`config.mk`:
```
export PLATFORM = asap7
export DESIGN_NAME = fp_addsub_sched_flat
export DESIGN_NICKNAME = d
export VERILOG_FILES = /design/src/rtl/fp_addsub_sched_pkg.sv /design/src/rtl/fp_addsub_sched_if.sv /design/src/rtl/fp_addsub_sched_rr_arbiter.sv /design/src/rtl/fp_addsub_sched.sv /design/src/flat_wrapper.sv
export SDC_FILE = /design/constraint.sdc
export NUM_CORES = 1
export LEC_CHECK = 0
export BUFFER_PORTS_ARGS = -buffer_cell BUFx4_ASAP7_75t_R
export CAP_MARGIN = 20
export CELL_PAD_IN_SITES_DETAIL_PLACEMENT = 1
export CELL_PAD_IN_SITES_GLOBAL_PLACEMENT = 2
export CORE_ASPECT_RATIO = 1.75
export CORE_UTILIZATION = 28
export CORNER = TC
export DETAILED_ROUTE_END_ITERATION = 10
export PLACE_DENSITY_LB_ADDON = 0.25
export SLEW_MARGIN = 20
export SYNTH_ARGS = -nofsm -noshare
export SYNTH_HDL_FRONTEND = slang
export SYNTH_SLANG_ARGS = --single-unit
```
`constraint.sdc`:
```
# times in ps, capacitances in fF
create_clock -name clock -period 330 [get_ports clock]
set_clock_uncertainty 15 [all_clocks]
set_input_delay 16.5 -clock clock [delete_from_list [all_inputs] [get_ports clock]]
set_output_delay 16.5 -clock clock [all_outputs]
set_load 10 [all_outputs]
```
`src/rtl/fp_addsub_sched_pkg.sv`:
```
// Shared types and constants for the SZ FP add/sub scheduler.
// Tag id width covers the largest supported requester count (8).
package fp_addsub_sched_pkg;

  localparam int   SZ_FP_W    = 32;
  localparam int   SZ_FP_LAT  = 7;
  localparam int   SZ_NUM_REQ = 4;
  localparam logic FP_OP_ADD  = 1'b1;
  localparam logic FP_OP_SUB  = 1'b0;
  localparam int   TAG_ID_W   = 3;

  typedef struct packed {
    logic                valid;
    logic [TAG_ID_W-1:0] id;
  } tag_t;

endpackage

```
`src/rtl/fp_addsub_sched_if.sv`:
```
// Requester-side bundle: requests in, grants and results out.
// master = requesters, slave = scheduler.
interface fp_addsub_sched_if
  import fp_addsub_sched_pkg::*;
#(
  parameter int NUM_REQ = SZ_NUM_REQ,
  parameter int FP_W    = SZ_FP_W
);

  logic [NUM_REQ-1:0]      req_valid;
  logic [NUM_REQ-1:0]      req_ready;
  logic [NUM_REQ-1:0]      req_add_sub;
  logic [NUM_REQ*FP_W-1:0] req_dataa;
  logic [NUM_REQ*FP_W-1:0] req_datab;
  logic [NUM_REQ-1:0]      rsp_valid;
  logic [FP_W-1:0]         rsp_result;

  modport master (
    output req_valid, req_add_sub,
    output req_dataa, req_datab,
    input  req_ready, rsp_valid, rsp_result
  );

  modport slave (
    input  req_valid, req_add_sub,
    input  req_dataa, req_datab,
    output req_ready, rsp_valid, rsp_result
  );

endinterface

```
`src/rtl/fp_addsub_sched_rr_arbiter.sv`:
```
// Round-robin arbiter: first request at or after the pointer wins.
// Pointer moves past the winner only when the grant is taken.
module fp_addsub_sched_rr_arbiter #(
  parameter  int NUM_REQ = 4,
  localparam int IW      = $clog2(NUM_REQ)
) (
  input  logic               clk,
  input  logic               rst_n,
  input  logic [NUM_REQ-1:0] i_req,
  input  logic               i_en,
  input  logic               i_advance,
  output logic [NUM_REQ-1:0] o_grant,
  output logic [IW-1:0]      o_idx
);

  logic [IW-1:0] r_ptr;
  logic [IW-1:0] w_idx;
  logic          w_found;

  function automatic logic [IW-1:0] f_wrap(
    input logic [IW-1:0] p,
    input int            k
  );
    int j = int'(p) + k;
    if (j >= NUM_REQ) j = j - NUM_REQ;
    return IW'(j);
  endfunction

  // search upward from the pointer with wrap
  always_comb begin
    w_idx   = '0;
    w_found = 1'b0;
    for (int k = 0; k < NUM_REQ; k++) begin
      if (!w_found && i_req[f_wrap(r_ptr, k)]) begin
        w_idx   = f_wrap(r_ptr, k);
        w_found = 1'b1;
      end
    end
  end

  assign o_idx   = w_idx;
  assign o_grant = (i_en && w_found) ?
                   (NUM_REQ'(1) << w_idx) : '0;

  // pointer advances past the winner on handshake only
  always_ff @(posedge clk or negedge rst_n) begin
    if (!rst_n)
      r_ptr <= '0;
    else if (i_advance)
      r_ptr <= f_wrap(w_idx, 1);
  end

endmodule

```
`src/rtl/fp_addsub_sched.sv`:
```
// Shares one pipelined FP add/sub unit among NUM_REQ requesters.
// A tag pipeline matching the unit latency routes results back.
module fp_addsub_sched
  import fp_addsub_sched_pkg::*;
#(
  parameter int NUM_REQ = SZ_NUM_REQ,
  parameter int FP_LAT  = SZ_FP_LAT,
  parameter int FP_W    = SZ_FP_W
) (
  input  logic            clock,
  input  logic            resetn,
  input  logic            en,
  fp_addsub_sched_if.slave bus,
  output logic            fp_add_sub,
  output logic [FP_W-1:0] fp_dataa,
  output logic [FP_W-1:0] fp_datab,
  input  logic [FP_W-1:0] fp_result,
  output logic            idle
);

  localparam int IW = $clog2(NUM_REQ);

  logic [NUM_REQ-1:0] w_grant;
  logic [IW-1:0]      w_idx;
  logic               w_hs;
  logic [NUM_REQ-1:0] w_rsp;
  logic               w_busy;
  logic               r_op;
  logic [FP_W-1:0]    r_a;
  logic [FP_W-1:0]    r_b;
  tag_t               r_tag [FP_LAT+1];

  fp_addsub_sched_rr_arbiter #(
    .NUM_REQ (NUM_REQ)
  ) u_arb (
    .clk       (clock),
    .rst_n     (resetn),
    .i_req     (bus.req_valid),
    .i_en      (en),
    .i_advance (w_hs),
    .o_grant   (w_grant),
    .o_idx     (w_idx)
  );

  // grant only goes to a valid requester, so any grant is a handshake
  assign w_hs          = |w_grant;
  assign bus.req_ready = w_grant;

  // capture the winner's operands; hold them when idle
  always_ff @(posedge clock or negedge resetn) begin
    if (!resetn) begin
      r_op <= FP_OP_SUB;
      r_a  <= '0;
      r_b  <= '0;
    end else if (w_hs) begin
      r_op <= bus.req_add_sub[w_idx];
      r_a  <= bus.req_dataa[int'(w_idx)*FP_W +: FP_W];
      r_b  <= bus.req_datab[int'(w_idx)*FP_W +: FP_W];
    end
  end

  assign fp_add_sub = r_op;
  assign fp_dataa   = r_a;
  assign fp_datab   = r_b;

  // owner tags travel alongside the FP unit's latency
  always_ff @(posedge clock or negedge resetn) begin
    if (!resetn) begin
      for (int k = 0; k <= FP_LAT; k++)
        r_tag[k] <= '0;
    end else begin
      r_tag[0] <= {w_hs, TAG_ID_W'(w_idx)};
      for (int k = 1; k <= FP_LAT; k++)
        r_tag[k] <= r_tag[k-1];
    end
  end

  // decode the last tag stage into a one-hot result strobe
  always_comb begin
    w_rsp = '0;
    for (int i = 0; i < NUM_REQ; i++)
      w_rsp[i] = r_tag[FP_LAT].valid &&
                 (r_tag[FP_LAT].id == TAG_ID_W'(i));
  end

  assign bus.rsp_valid  = w_rsp;
  assign bus.rsp_result = fp_result;

  // busy while anything is in flight or being accepted
  always_comb begin
    w_busy = w_hs;
    for (int k = 0; k <= FP_LAT; k++)
      w_busy = w_busy | r_tag[k].valid;
  end

  assign idle = ~w_busy;

endmodule
```
`src/flat_wrapper.sv`:
```
// flat-port wrapper written by rule: the top's interface ports become plain ports
module fp_addsub_sched_flat import fp_addsub_sched_pkg::*;
#(
  parameter int NUM_REQ = SZ_NUM_REQ,
  parameter int FP_LAT  = SZ_FP_LAT,
  parameter int FP_W    = SZ_FP_W
)
  (clock, resetn, en, fp_add_sub, fp_dataa, fp_datab, fp_result, idle, bus_req_valid, bus_req_add_sub, bus_req_dataa, bus_req_datab, bus_req_ready, bus_rsp_valid, bus_rsp_result);
  fp_addsub_sched_if #(.NUM_REQ(NUM_REQ), .FP_W(FP_W)) bus_i ();
  input  logic clock;
  input  logic resetn;
  input  logic en;
  output logic fp_add_sub;
  output logic [FP_W-1:0] fp_dataa;
  output logic [FP_W-1:0] fp_datab;
  input  logic [FP_W-1:0] fp_result;
  output logic idle;
  input wire logic [$bits(bus_i.req_valid)-1:0] bus_req_valid;
  input wire logic [$bits(bus_i.req_add_sub)-1:0] bus_req_add_sub;
  input wire logic [$bits(bus_i.req_dataa)-1:0] bus_req_dataa;
  input wire logic [$bits(bus_i.req_datab)-1:0] bus_req_datab;
  output wire logic [$bits(bus_i.req_ready)-1:0] bus_req_ready;
  output wire logic [$bits(bus_i.rsp_valid)-1:0] bus_rsp_valid;
  output wire logic [$bits(bus_i.rsp_result)-1:0] bus_rsp_result;
  assign bus_i.req_valid = bus_req_valid;
  assign bus_i.req_add_sub = bus_req_add_sub;
  assign bus_i.req_dataa = bus_req_dataa;
  assign bus_i.req_datab = bus_req_datab;
  assign bus_req_ready = bus_i.req_ready;
  assign bus_rsp_valid = bus_i.rsp_valid;
  assign bus_rsp_result = bus_i.rsp_result;
  fp_addsub_sched #(.NUM_REQ(NUM_REQ), .FP_LAT(FP_LAT), .FP_W(FP_W)) u_core (.clock(clock), .resetn(resetn), .en(en), .bus(bus_i), .fp_add_sub(fp_add_sub), .fp_dataa(fp_dataa), .fp_datab(fp_datab), .fp_result(fp_result), .idle(idle));
endmodule
```
After elaboration in Yosys (flattened, before gate mapping)
Cells that the tools add are included.

Shifts and indexed selects: 3. Muxes and demuxes: 24. Magnitude comparators: 10. Reductions and logical operators: 13. Eq/ne operators: 3. $add $sub $neg: 9. Bitwise logic cells: 9.

Operators with widths (count): 128-bit by 8-bit indexed part select with 32-bit output (2); 2-bit two-way mux (9); 2-bit by 3-bit less-than comparator with 1-bit output (second input constant) (5); 3-bit greater-or-equal comparator (second input constant) (4); 1-bit binary-select mux with 2-bit select (5); 2-bit by 1-bit subtractor with 2-bit output (second input constant) (5); 1-bit two-way mux (9); 1-bit logical AND (8); 1-bit OR (8); 2-bit by 1-bit adder with 3-bit output (second input constant) (2); 2-bit by 2-bit adder with 3-bit output (second input constant) (2); 2-bit == test (second input constant) (2); 4-bit two-way mux (1); 4-bit OR reduction (1); 1-bit by 2-bit << shifter with 4-bit output (first input constant) (1); 2-bit by 3-bit greater-or-equal comparator with 1-bit output (second input constant) (1); 1-bit logical NOT (3); 3-bit logical NOT (1); 2-bit by 1-bit == test with 1-bit output (second input constant) (1); 1-bit NOT (1).

Output and inout port bits: 106. Bits in registers: 91. Bits of input ports: 299. Word-level logic and storage cells: 91.

Longest topological paths before layout
Gate-level depths: netlist of the first run.

Word-level depth: 26. Depth in mapped cells: 8. Depth with buffers taken out: 6.

Modules after synthesis
A second synthesis of the first run with hierarchy kept.

Cell total of the unflattened synthesis: 707. Area total of the unflattened synthesis: 112.106 um2.

By module, submodules not included: fp_addsub_sched (area an instance 108.067 um2, times used 1, cells each 670, seq. area each 33.738 um2); fp_addsub_sched_rr_arbiter (area an instance 4.039 um2, times used 1, cells each 37, seq. area each 0.758 um2).

Worst setup path after synthesis of the first run
OpenSTA, ideal clock, no wires.

Kind: register to register. Start: register u_core.u_arb.r_ptr[1]. End: register u_core.r_b[22], in the netlist u_core.fp_datab[22]. Setup time: 28.1 ps. Data required time: 286.9 ps. Path buffers: 3. Setup slack: 22.8 ps. Arrival time: 264.1 ps. Period minus slack after synthesis: 307.2 ps. Cell stages (with the launch flop): 9. Cells stage by stage: DFFASRHQNx1 INVx1 AO21x1 AO221x1 BUFx6f BUFx6f BUFx3 AOI221x1 AOI221x1.

Cells in the longest elaborated chain, start to end: 17. Elaborated cells between the ends (all ways): 42. Classes of those cells: 7 x add/sub; 4 x order compare; 2 x shift; 21 x mux; 8 x reduce/logical.

Ends and longest elaborated chain: start, declared (line fp_addsub_sched_rr_arbiter.sv:16) `logic [IW-1:0] r_ptr;`; start signal, assigned (line fp_addsub_sched_rr_arbiter.sv:50) `r_ptr <= f_wrap(w_idx, 1);`; branches (longest 17 deep; another with 2-bit by 1-bit adder with 3-bit output); end signal, assigned (line fp_addsub_sched.sv:58) `r_b <= bus.req_datab[int'(w_idx)*FP_W +: FP_W];`; end, declared (line fp_addsub_sched.sv:30) `logic [FP_W-1:0] r_b;`.

Parallel ways; which one is timed is not known. The select of a mux whose other input is x is not followed. A chain may end at the register's enable or synchronous reset.

Worst setup path after layout of the first run
Start: register u_core.u_arb.r_ptr[1]. End: register u_core.r_b[11], in the netlist u_core.fp_datab[11].

The elaborated chain is that of the path after synthesis.

==> results of run 1 <==
stage by stage:
stage	instances	power (W)	setup TNS (ps)	hold slack, ps
4_1_cts	1537	0.00233	-64.5	-25.9
2_1_floorplan	791	0.00160	0	-19.7
5_1_grt	1734	0.00268	-1102	0.648
3_3_place_gp	1253	0.00194	0	18.2
3_5_place_dp	1253	0.00194	0	18.2
6_report	1734	0.00260	-387	0.794
flip-flops by register name, summed over array words and instances, names as in the netlist:
name	flops
u_core.fp_datab	32
u_core.fp_add_sub	1
u_core.u_arb.r_ptr	2
u_core.r_tag	24
u_core.fp_dataa	32
worst min-delay path, cell delays in order:
cell                delay [ps]
BUFx2_ASAP7_75t_R           13
BUFx2_ASAP7_75t_R           16
BUFx4_ASAP7_75t_R           26
BUFx6f_ASAP7_75t_R          34
kinds of logic (layout without fill, tap and decap cells):
logic type	count (synthesis)	after routing	share of synthesized area
and+or+nand+nor	152	152	0.137
AOI/OAI and AO/OA	204	204	0.348
xor gates and xnor gates	1	1	0.00162
buffers and inverters	252	1013	0.163
DFF	91	91	0.349
other	1	91	0.000443
cells in the mapped netlist, drive strengths merged:
library cell / instances
DFFASRHQN: 91
BUF: 89
INV: 163
NOR2: 1
AND2: 67
OA21: 67
AOI22: 1
AND3: 8
AO221: 1
NAND3: 1
XNOR2: 1
AND4: 3
AO31: 1
OR3: 3
TIEHI: 1
NAND2: 67
AOI221: 131
OR4: 2
AO21: 3
timing repair:
action | CTS | global route
hold buffers | 257 | 139
cloned | 1 | 27
endpoints found under the setup margin | 4 | 68
hold endpoints to repair | 101 | 65
setup buffers | 10 | 33
pin swaps | 7 | 22
gates resized for setup | 25 | 70
report_power, final:
group	switching (W)	internal (W)
Combinational	0.000954	0.000765
Clock	0.000158	0.000114
Sequential	0.0000966	0.000509
Total	0.00121	0.00139
per-layer routing:
metal | wire, um | vias up
M1 | - | 3946
M2 | 1350 | 5746
M3 | 2250 | 670
M4 | 402 | 212
M5 | 238 | 0
M6 | 0 | 0
M7 | 0 | -
how the worst max path moves through the flow:
stage,endpoint,cells after the start
5_1_grt,bus_req_ready[3],6
2_1_floorplan,u_core.fp_datab[22],8
3_5_place_dp,u_core.fp_datab[11],7
3_3_place_gp,u_core.fp_dataa[1],7
6_report,u_core.fp_datab[11],8
4_1_cts,bus_req_ready[3],6
final cells by class:
class                           count  area (um^2)  share of cell area
Multi-Input combinational cell    357         48.4               0.265
Clock inverter                      7         1.78             0.00975
Clock buffer                        9         1.57             0.00863
Timing Repair Buffer              834         79.8               0.437
Inverter                          163         7.22              0.0396
Sequential cell                    91         34.5               0.189
Tap cell                          182         5.31              0.0291
Tie cell                           91         3.98              0.0218
cells in the final DEF, fill, tap and decap left out, types with 2 or more instances in the layout:
cell                       n
BUFx16f_ASAP7_75t_R        3
OR3x1_ASAP7_75t_R          3
BUFx6f_ASAP7_75t_R        20
AND4x1_ASAP7_75t_R         2
CKINVDCx10_ASAP7_75t_R     2
INVx1_ASAP7_75t_R        160
INVx8_ASAP7_75t_R          2
TIEHIx1_ASAP7_75t_R       91
AO21x1_ASAP7_75t_R         3
AND3x1_ASAP7_75t_R         8
OA21x2_ASAP7_75t_R        67
AOI221x1_ASAP7_75t_R     131
BUFx4_ASAP7_75t_R        337
BUFx2_ASAP7_75t_R        395
NAND2x2_ASAP7_75t_R        4
BUFx10_ASAP7_75t_R         3
AND2x2_ASAP7_75t_R        66
BUFx12f_ASAP7_75t_R       27
DFFASRHQNx1_ASAP7_75t_R   91
NAND2x1_ASAP7_75t_R       63
BUFx3_ASAP7_75t_R         38
BUFx8_ASAP7_75t_R         10
BUFx4f_ASAP7_75t_R         9
==> flow_metrics.env, run 1 <==
export IMPL_status="finished with violations"
export IMPL_violations_in_the_final_reports="negative setup slack"
export IMPL_antenna_left=0
export IMPL_globalRoutem3Util=0.206
export IMPL_postPlaceCellArea_um2=138
export IMPL_drt_drc_violations_left=0
export IMPL_cts_root_buf="BUFx8_ASAP7_75t_R"
export IMPL_maximum_number_of_buffers_from_clock_root_to_sink=2
export IMPL_max_freq_ghz=2.88
export IMPL_floorplan_initialDensity=0.284
export IMPL_layout_setup_ws_ps=-16.7
export IMPL_crit_type="flop to flop"
export IMPL_first_global_vias=9656
export IMPL_finalInstanceArea_um2=182
export IMPL_vias_per_cell=6.10
export IMPL_worst_path_buf_inv=3
export IMPL_clock_tree_from_tritoncts="built"
export IMPL_io_pin_count=405
export IMPL_synth_largest_area_cell="DFFASRHQNx1_ASAP7_75t_R"
export IMPL_placement_rows=91
export IMPL_wire_per_inst_um=2.45
export IMPL_r2r_setup_slack_ps=-17
export IMPL_critPathRequiredTime_ps=352
export IMPL_die_width_um=16.2
export IMPL_grt_overflow_total=0
export IMPL_vias=10600
export IMPL_regToRegStartpoint="u_core.u_arb.r_ptr[1]"
export IMPL_synth_top_cell_area_share=0.349
export IMPL_die_h_um=26.8
export IMPL_fin_nets=1846
export IMPL_max_vdd_ir_drop_mv=3.41
export IMPL_crit_chain="AND2x2 > AO21x1 > AO221x2 > BUFx3 > BUFx12f > BUFx12f > OA21x2 > AOI221x1"
export IMPL_post_synth_instance_area_um2=98.7
export IMPL_grt_pass1_wl_um=5340
export IMPL_timing_critical_path_slowest_stage_cell="DFFASRHQNx1_ASAP7_75t_R"
export IMPL_placeableCoreArea_um2=348
export IMPL_sequential_element_share_of_the_synthesized_area=0.349
export IMPL_critical_path_most_common_cell="BUFx12f_ASAP7_75t_R"
export IMPL_tritoncts_num_sinks=91
export IMPL_syn_to_final_growth_pct=84.8
export IMPL_worst_slew_margin_rel=0.427
export IMPL_top_cell_family_by_delay_on_the_critical_path="compound AO/OA/AOI/OAI gates"
export IMPL_ff2ff_path_depth=8
export IMPL_grt_max_degree=54
export IMPL_grt_use_m4=0.0467
export IMPL_drt_iter0_markers=86
export IMPL_floorplan_die_area_um2=435
export IMPL_path_class_of_the_lowest_slack_min_delay_path="input pin to asynchronous set/reset pin"
export IMPL_num_antenna_cells=0
export IMPL_max_cap_violations=0
export IMPL_grt_usage=0.0992
export IMPL_synthTopCellsByArea="DFFASRHQNx1_ASAP7_75t_R, AOI221x1_ASAP7_75t_R, INVx1_ASAP7_75t_R"
export IMPL_number_of_cts_inserted_buffers=9
export IMPL_utilization=0.525
export IMPL_crit_arrival_ps=368
export IMPL_synth_lib_cells_used_distinct=27
export IMPL_kind_of_start_point_of_the_critical_path="flop"
export IMPL_synth_area_per_cell_um2=0.141
export IMPL_gr_max_usage_layer="M3"
export IMPL_final_hold_violation_count=0
export IMPL_path_max_fanout=18
export IMPL_critPathLaunch="u_core.u_arb.r_ptr[1]"
export IMPL_worstSkewPairLatency_ps=58
export IMPL_synthesis_instances=701
export IMPL_crit_path_end_kind="flop"
export IMPL_layout_min_cycle_time_ps=347
export IMPL_drive_gt1_frac=0.642
export IMPL_pwr_density_cell_nw_per_um2=14200
export IMPL_worst_path_largest_cell_delay_ps=80
export IMPL_use_m2=0.180
export IMPL_nFillCells=2492
export IMPL_post_route_clock_period_utilization=1.05
export IMPL_route_final_wire_length_um=4240
export IMPL_setup_viol=55
export IMPL_numPortBuffers=340
export IMPL_detail_route_first_pass_iterations=3
export IMPL_flip_flop_and_latch_count_after_synthesis=91
export IMPL_grt_setup_unrepaired="yes"
export IMPL_path_clk_slew_ps=21
export IMPL_synth_warning_count=1
export IMPL_finalWeightedCongestion=0.549
export IMPL_htree_levels=3
export IMPL_crit_reg2reg_capture="u_core.fp_datab[11]"
export IMPL_worst_slew_pin_slew_ps=183
export IMPL_dp_final_hpwl_um=2540
export IMPL_power_static_leakage_nw=146
export IMPL_dp_worst_setup_slack_ps=1.40
export IMPL_drv_slew=0
Note: power is estimated with default switching activity, not from simulation.
==> run 2: changes to the inputs <==
--- a/config.mk
+++ b/config.mk
@@ -7,10 +7,11 @@
 export LEC_CHECK = 0
 export BUFFER_PORTS_ARGS = -buffer_cell BUFx4_ASAP7_75t_R
 export CAP_MARGIN = 20
-export CELL_PAD_IN_SITES_DETAIL_PLACEMENT = 1
-export CELL_PAD_IN_SITES_GLOBAL_PLACEMENT = 2
+export CELL_PAD_IN_SITES_DETAIL_PLACEMENT = 0
+export CELL_PAD_IN_SITES_GLOBAL_PLACEMENT = 1
 export CORE_ASPECT_RATIO = 1.75
-export CORE_UTILIZATION = 28
+export CORE_MARGIN = 1
+export CORE_UTILIZATION = 36
 export CORNER = TC
 export DETAILED_ROUTE_END_ITERATION = 10
 export PLACE_DENSITY_LB_ADDON = 0.25
==> run 2 against run 1 <==
Compared with the run above:
- the run still ends with negative setup slack unresolved
- critical path depth unchanged
- total power down 7.5%
- sequential share of layout area up 0.78 points
- sequential power about the same
- routed wire length down 20%
- critical endpoint is now u_core.fp_dataa[22]
- clock power down 7.4%
- maximum frequency down 1.5%
==> flow_metrics.env, run 2 (synthesis results as in run 1) <==
export IMPL_pwr_density_cell_nw_per_um2=13700
export IMPL_syn_to_final_growth_pct=77.5
export IMPL_floorplan_die_area_um2=347
export IMPL_finalPower_w=0.00240
export IMPL_max_freq_ghz=2.84
export IMPL_drt_iter0_markers=116
export IMPL_cts_root_buf="BUFx8_ASAP7_75t_R"
export IMPL_tritoncts_num_sinks=91
export IMPL_floorplan_initialDensity=0.366
export IMPL_setup_viol=65
export IMPL_worst_slew_pin_slew_ps=136
export IMPL_worst_slew_margin_rel=0.575
export IMPL_max_cap_violations=0
export IMPL_numPortBuffers=340
export IMPL_num_antenna_cells=0
export IMPL_grt_overflow_total=0
export IMPL_layout_min_cycle_time_ps=352
export IMPL_path_clk_slew_ps=20
export IMPL_antenna_left=0
export IMPL_wire_per_inst_um=2.03
export IMPL_drv_slew=0
export IMPL_max_vdd_ir_drop_mv=4.08
export IMPL_placeableCoreArea_um2=269
export IMPL_fin_nets=1808
export IMPL_dp_worst_setup_slack_ps=12.3
export IMPL_crit_path_end_kind="flop"
export IMPL_clock_tree_from_tritoncts="built"
export IMPL_number_of_cts_inserted_buffers=9
export IMPL_kind_of_start_point_of_the_critical_path="flop"
export IMPL_critPathRequiredTime_ps=353
export IMPL_htree_levels=3
export IMPL_crit_type="flop to flop"
export IMPL_drt_drc_violations_left=0
export IMPL_post_route_clock_period_utilization=1.07
export IMPL_final_common_cell="BUFx2_ASAP7_75t_R"
export IMPL_multi_input_gate_area_in_the_final_layout_um2=48.3
export IMPL_crit_arrival_ps=375
export IMPL_finalWeightedCongestion=0.568
export IMPL_grt_max_degree=60
export IMPL_route_final_wire_length_um=3400
export IMPL_drive_gt1_frac=0.633
export IMPL_grt_usage=0.109
export IMPL_die_width_um=14.5
export IMPL_grt_pass1_wl_um=4730
export IMPL_maximum_number_of_buffers_from_clock_root_to_sink=2
export IMPL_layout_setup_ws_ps=-21.9
export IMPL_violations_in_the_final_reports="negative setup slack"
export IMPL_dp_final_hpwl_um=2260
export IMPL_path_class_of_the_lowest_slack_min_delay_path="input pin to flop"
export IMPL_final_hold_violation_count=0
export IMPL_path_max_fanout=21
export IMPL_worst_hold_slack_ps=3.71
export IMPL_vias=10100
export IMPL_vias_per_cell=6.06
export IMPL_grt_setup_unrepaired="yes"
export IMPL_io_pin_count=405
export IMPL_detail_route_first_pass_iterations=4
export IMPL_die_h_um=23.9
export IMPL_sequential_cell_area_um2=34.5
export IMPL_status="finished with violations"
export IMPL_placed_cells=1233
export IMPL_placement_rows=80
export IMPL_power_static_leakage_nw=137
export IMPL_most_common_layout_cells="BUFx2_ASAP7_75t_R, BUFx4_ASAP7_75t_R, INVx1_ASAP7_75t_R"
export IMPL_worstSkewPairLatency_ps=59
export IMPL_count_of_placed_standard_cells_in_the_final_layout_fillers_left_out=1674
export IMPL_nFillCells=1332
export IMPL_first_global_vias=9485
## run 2: changes by cell type in the layout (fill, tap and decap cells not counted), sizes merged
| cell | previous run | this run |
|---|---|---|
| BUF | 843 | 805 |
| CKINVDC | 4 | 3 |
| INV | 166 | 167 |
## run 2: power by group
group          internal [W]  leakage [nW]  switching, W
logic              0.000650           117      0.000898
clock network      0.000109          3.20      0.000143
registers          0.000509          16.7     0.0000928
total               0.00127           137       0.00113
## run 2: through the flow
step	area [um^2]	util	setup TNS, ps
2_1_floorplan	103	-	0
3_3_place_gp	137	0.508	0
3_5_place_dp	137	0.508	0
4_1_cts	160	0.595	-594
5_1_grt	175	0.650	-1402
6_report	175	0.650	-832
## run 2: layout make-up
type / count / area share
tap: 160 / 0.0266
tie: 91 / 0.0227
clock buffer: 9 / 0.00899
inverter: 163 / 0.0414
timing repair buffer: 796 / 0.420
multi-input combinational: 357 / 0.276
sequential: 91 / 0.197
clock inverter: 7 / 0.00824
## run 2: path summary, 6_finish.rpt
check	from	slack, ps	to	cells past startpoint
setup / recovery	u_core.u_arb.r_ptr[1]	-22	u_core.fp_dataa[22]	8
hold / removal	en	4	u_core.u_arb.r_ptr[1]	4
setup reg to reg	u_core.u_arb.r_ptr[1]	-22	u_core.fp_dataa[22]	8
hold reg to reg	u_core.r_tag[8]	29	u_core.r_tag[4]	1
max in group asynchronous	resetn	253	u_core.fp_dataa[28]	4
min in group asynchronous	resetn	6	u_core.fp_datab[30]	4
## run 2: critical path, cell delays in order, from the launching register on
cell and delay [ps]:
DFFASRHQNx1_ASAP7_75t_R 80, AND2x2_ASAP7_75t_R 33, AO21x1_ASAP7_75t_R 25, AO221x2_ASAP7_75t_R 37, BUFx6f_ASAP7_75t_R 21, BUFx3_ASAP7_75t_R 32, BUFx12f_ASAP7_75t_R 32, OA21x2_ASAP7_75t_R 29
AOI221x1_ASAP7_75t_R 14
## run 2: what timing repair did
item / in CTS / in global routing
hold buffers: 253 / 142
pin swaps: 22 / 22
setup buffers: 7 / 16
resized for setup: 30 / 40
endpoints found under the setup margin: 4 / 69
gates cloned: 0 / 8
hold endpoints to repair: 132 / 65
## run 2: layer usage
metal  wire, um  up-vias  track usage
M7            0        -            0
M6            0        0     0.000180
M5          213        2       0.0469
M4          396      216       0.0549
M3         1700      675        0.227
M2         1090     5374        0.205
M1            -     3870            -
==> run 3: changes to the inputs <==
--- a/config.mk
+++ b/config.mk
@@ -5,17 +5,20 @@
 export SDC_FILE = /design/constraint.sdc
 export NUM_CORES = 1
 export LEC_CHECK = 0
-export BUFFER_PORTS_ARGS = -buffer_cell BUFx4_ASAP7_75t_R
 export CAP_MARGIN = 20
 export CELL_PAD_IN_SITES_DETAIL_PLACEMENT = 0
 export CELL_PAD_IN_SITES_GLOBAL_PLACEMENT = 1
 export CORE_ASPECT_RATIO = 1.75
 export CORE_MARGIN = 1
-export CORE_UTILIZATION = 36
+export CORE_UTILIZATION = 50
 export CORNER = TC
 export DETAILED_ROUTE_END_ITERATION = 10
+export DONT_BUFFER_PORTS = 1
+export GPL_TIMING_DRIVEN = 0
 export PLACE_DENSITY_LB_ADDON = 0.25
 export SLEW_MARGIN = 20
 export SYNTH_ARGS = -nofsm -noshare
 export SYNTH_HDL_FRONTEND = slang
+export SYNTH_HIERARCHICAL = 1
+export SYNTH_MINIMUM_KEEP_SIZE = 0
 export SYNTH_SLANG_ARGS = --single-unit
==> run 3 against run 2 <==
Compared with the run above:
- the run ends with negative hold slack, negative setup slack unresolved
- first-iteration DRC count rose by 0.86%
- sequential cell count did not move
- synthesized cell count rose by 0.86%
- global-route usage rose by 1.5 points
- maximum frequency fell by 21%
- die area fell by 16%
- sequential power rose by 13%
- core utilization rose by 6.2 points
- design area fell by 9.6%
- sequential share of layout area rose by 2.1 points
- routed wire length rose by 2.3%
- critical path type is now flop to output pin
- largest power group unchanged
==> flow_metrics.env, run 3 <==
export IMPL_synth_top_cells_by_count="AND2x2_ASAP7_75t_R, AO211x2_ASAP7_75t_R, INVx1_ASAP7_75t_R"
export IMPL_synth_lib_cells_used_distinct=21
export IMPL_detail_route_first_pass_iterations=4
export IMPL_grt_pass1_wl_um=4490
export IMPL_grt_usage=0.124
export IMPL_routed_wl_m3_um=1850
export IMPL_num_antenna_cells=0
export IMPL_synth_area_per_cell_um2=0.159
export IMPL_drt_iter0_markers=117
export IMPL_post_synth_instance_area_um2=112
export IMPL_placeableCoreArea_um2=222
export IMPL_worst_slew_pin_slew_ps=255
export IMPL_synth_top_cell_area_share=0.308
export IMPL_max_cap_violations=0
export IMPL_synth_largest_area_cell="DFFASRHQNx1_ASAP7_75t_R"
export IMPL_synth_warning_count=34
export IMPL_dp_final_hpwl_um=2350
export IMPL_crit_arrival_ps=415
export IMPL_crit_path_end="idle"
export IMPL_worst_slew_margin_rel=0.202
export IMPL_post_route_clock_period_utilization=1.35
export IMPL_layout_setup_ws_ps=-117
export IMPL_finalWeightedCongestion=0.579
export IMPL_r2r_setup_slack_ps=-114
export IMPL_critPathRequiredTime_ps=299
export IMPL_worstSkewPairLatency_ps=67
export IMPL_tritoncts_num_sinks=91
export IMPL_placement_rows=73
export IMPL_finalPower_w=0.00302
export IMPL_max_freq_ghz=2.24
export IMPL_synthesis_instances=707
export IMPL_grt_overflow_total=0
export IMPL_path_clk_slew_ps=28
export IMPL_synth_ff_type="DFFASRHQNx1_ASAP7_75t_R"
export IMPL_ff2ff_path_depth=12
export IMPL_max_vdd_ir_drop_mv=11.4
export IMPL_number_of_cts_inserted_buffers=9
export IMPL_sequential_element_share_of_the_synthesized_area=0.308
export IMPL_cts_root_buf="BUFx4_ASAP7_75t_R"
export IMPL_crit_reg2reg_capture="u_core/fp_dataa[25]"
export IMPL_flip_flop_and_latch_count_after_synthesis=91
export IMPL_status="finished with violations"
export IMPL_violations_in_the_final_reports="negative hold slack, negative setup slack"
export IMPL_layout_min_cycle_time_ps=447
export IMPL_fin_nets=1549
export IMPL_regToRegStartpoint="u_core/u_arb/r_ptr[1]"
export IMPL_route_final_wire_length_um=3480
export IMPL_power_static_leakage_nw=106
export IMPL_most_common_layout_cells="BUFx2_ASAP7_75t_R, AND2x2_ASAP7_75t_R, AO211x2_ASAP7_75t_R"
export IMPL_synth_most_common_cell="AND2x2_ASAP7_75t_R"
export IMPL_htree_levels=3
export IMPL_worst_path_largest_cell_delay_ps=65
export IMPL_drv_slew=0
export IMPL_path_class_of_the_lowest_slack_min_delay_path="input pin to flop"
export IMPL_grt_max_degree=92
export IMPL_final_common_cell="BUFx2_ASAP7_75t_R"
export IMPL_die_h_um=21.8
export IMPL_first_global_vias=8278
export IMPL_crit_type="flop to output pin"
export IMPL_drive_gt1_frac=0.716
export IMPL_critPathLaunch="u_core/u_arb/r_ptr[1]"
export IMPL_synthTopCellsByArea="DFFASRHQNx1_ASAP7_75t_R, AO211x2_ASAP7_75t_R, AO31x2_ASAP7_75t_R"
export IMPL_kind_of_start_point_of_the_critical_path="flop"
export IMPL_dp_worst_setup_slack_ps=-89.9
export IMPL_pwr_density_cell_nw_per_um2=19100
export IMPL_wire_per_inst_um=2.48
export IMPL_maximum_number_of_buffers_from_clock_root_to_sink=2
export IMPL_length_of_routed_wiring_on_m2_um=1010
export IMPL_timing_hold_worst_start="bus_req_dataa[1]"
export IMPL_die_width_um=13.3
export IMPL_timing_critical_path_slowest_stage_cell="DFFASRHQNx1_ASAP7_75t_R"
export IMPL_vias=9123
export IMPL_numPortBuffers=0
export IMPL_floorplan_die_area_um2=290
export IMPL_m4WireLength_um=358
export IMPL_floorplan_initialDensity=0.504
export IMPL_crit_chain="BUFx6f > OR3x1 > OA211x2 > NAND2x2 > NOR2x2 > OR4x1 > BUFx12 > INVx3 > AND3x4"
export IMPL_grt_setup_unrepaired="yes"
export IMPL_worst_hold_slack_ps=-25.3
export IMPL_path_max_fanout=7
export IMPL_ffs_w_async_s_r_synth=1.00
export IMPL_io_pin_count=405
export IMPL_final_hold_violation_count=68
export IMPL_setup_viol=70
export IMPL_drt_drc_violations_left=0
export IMPL_vias_per_cell=6.51
export IMPL_clock_tree_from_tritoncts="built"
export IMPL_crit_path_end_kind="output pin"
export IMPL_antenna_left=0
export IMPL_syn_to_final_growth_pct=41.3
[run 3: changes by cell type in the layout (fill, tap and decap cells not counted), sizes merged, moves of 63 or more]
| cell | change |
|---|---|
| AO211 | +130 |
| OA21 | -63 |
| AND2 | +64 |
| AOI221 | -131 |
| AO31 | +64 |
| BUF | -258 |
| NOR2 | +66 |
| INV | -64 |
[run 3: through the flow]
stage / instances / utilization / hold WS [ps] / cell area, um^2 / setup TNS, ps
6_report: 1401 / 0.712 / -25.3 / 158 / -6962
5_1_grt: 1401 / 0.712 / -31.4 / 158 / -7649
4_1_cts: 1156 / 0.623 / -34.5 / 139 / -7512
3_5_place_dp: 942 / 0.545 / -17.8 / 121 / -5851
3_3_place_gp: 942 / 0.545 / -17.6 / 121 / -5646
2_1_floorplan: 796 / - / -19.7 / 117 / -3844
[run 3: power by group]
group          internal, W  switching, W  total [W]
clock network    0.0000864      0.000117   0.000203
logic             0.000856       0.00128    0.00214
registers         0.000560      0.000120   0.000680
[run 3: worst min path at each step]
stage	end	slack (ps)	cells after the start
5_1_grt	u_core/fp_dataa[20]	-31	3
3_5_place_dp	u_core/r_tag[11]	-18	0
6_report	u_core/fp_dataa[1]	-25	3
4_1_cts	u_core/fp_datab[17]	-35	3
3_3_place_gp	u_core/r_tag[7]	-18	0
2_1_floorplan	u_core/fp_add_sub	-20	0
[run 3: worst max-delay path, delay by kind of cell (launching register included)]
| family | cells | cell delay [ps] |
|---|---|---|
| and+or+nand+nor | 5 | 162 |
| DFF | 1 | 65 |
| AOI/OAI and AO/OA | 1 | 48 |
| buffers and inverters | 3 | 66 |
[run 3: layer usage]
layer / vias up / GRT usage / share of wire
M7: - / 0 / 0
M2: 4743 / 0.218 / 0.29
M5: 0 / 0.0605 / 0.072
M1: 3340 / - / -
M6: 0 / 0 / 0
M3: 790 / 0.275 / 0.53
M4: 250 / 0.0521 / 0.10
[run 3: area by class of cell]
| type | count | area (um^2) |
|---|---|---|
| flip-flops and latches | 91 | 34.5 |
| multi-input cells | 422 | 66.4 |
| tie cells | 91 | 3.98 |
| repair buffers | 448 | 34.6 |
| inverters | 100 | 4.46 |
| fillers | 906 | 64.1 |
| clock buffers | 12 | 1.44 |
| plain buffers | 87 | 8.11 |
| clock inverters | 4 | 0.583 |
| well taps | 146 | 4.26 |
[run 3: cell families after synthesis]
kind of cell,share of synthesized area
flops,0.308
compound gates,0.414
simple gates,0.170
xor+xnor,0.00156
buf+inv,0.106
other cells,0.000780
[run 3: timing repair]
action                                 4_1_cts  5_1_grt
cloned                                       0        4
setup endpoints to repair                   72       72
setup buffers                                5       11
endpoints found under the hold margin      158       66
pin swaps                                    2        2
hold buffers                               193      235
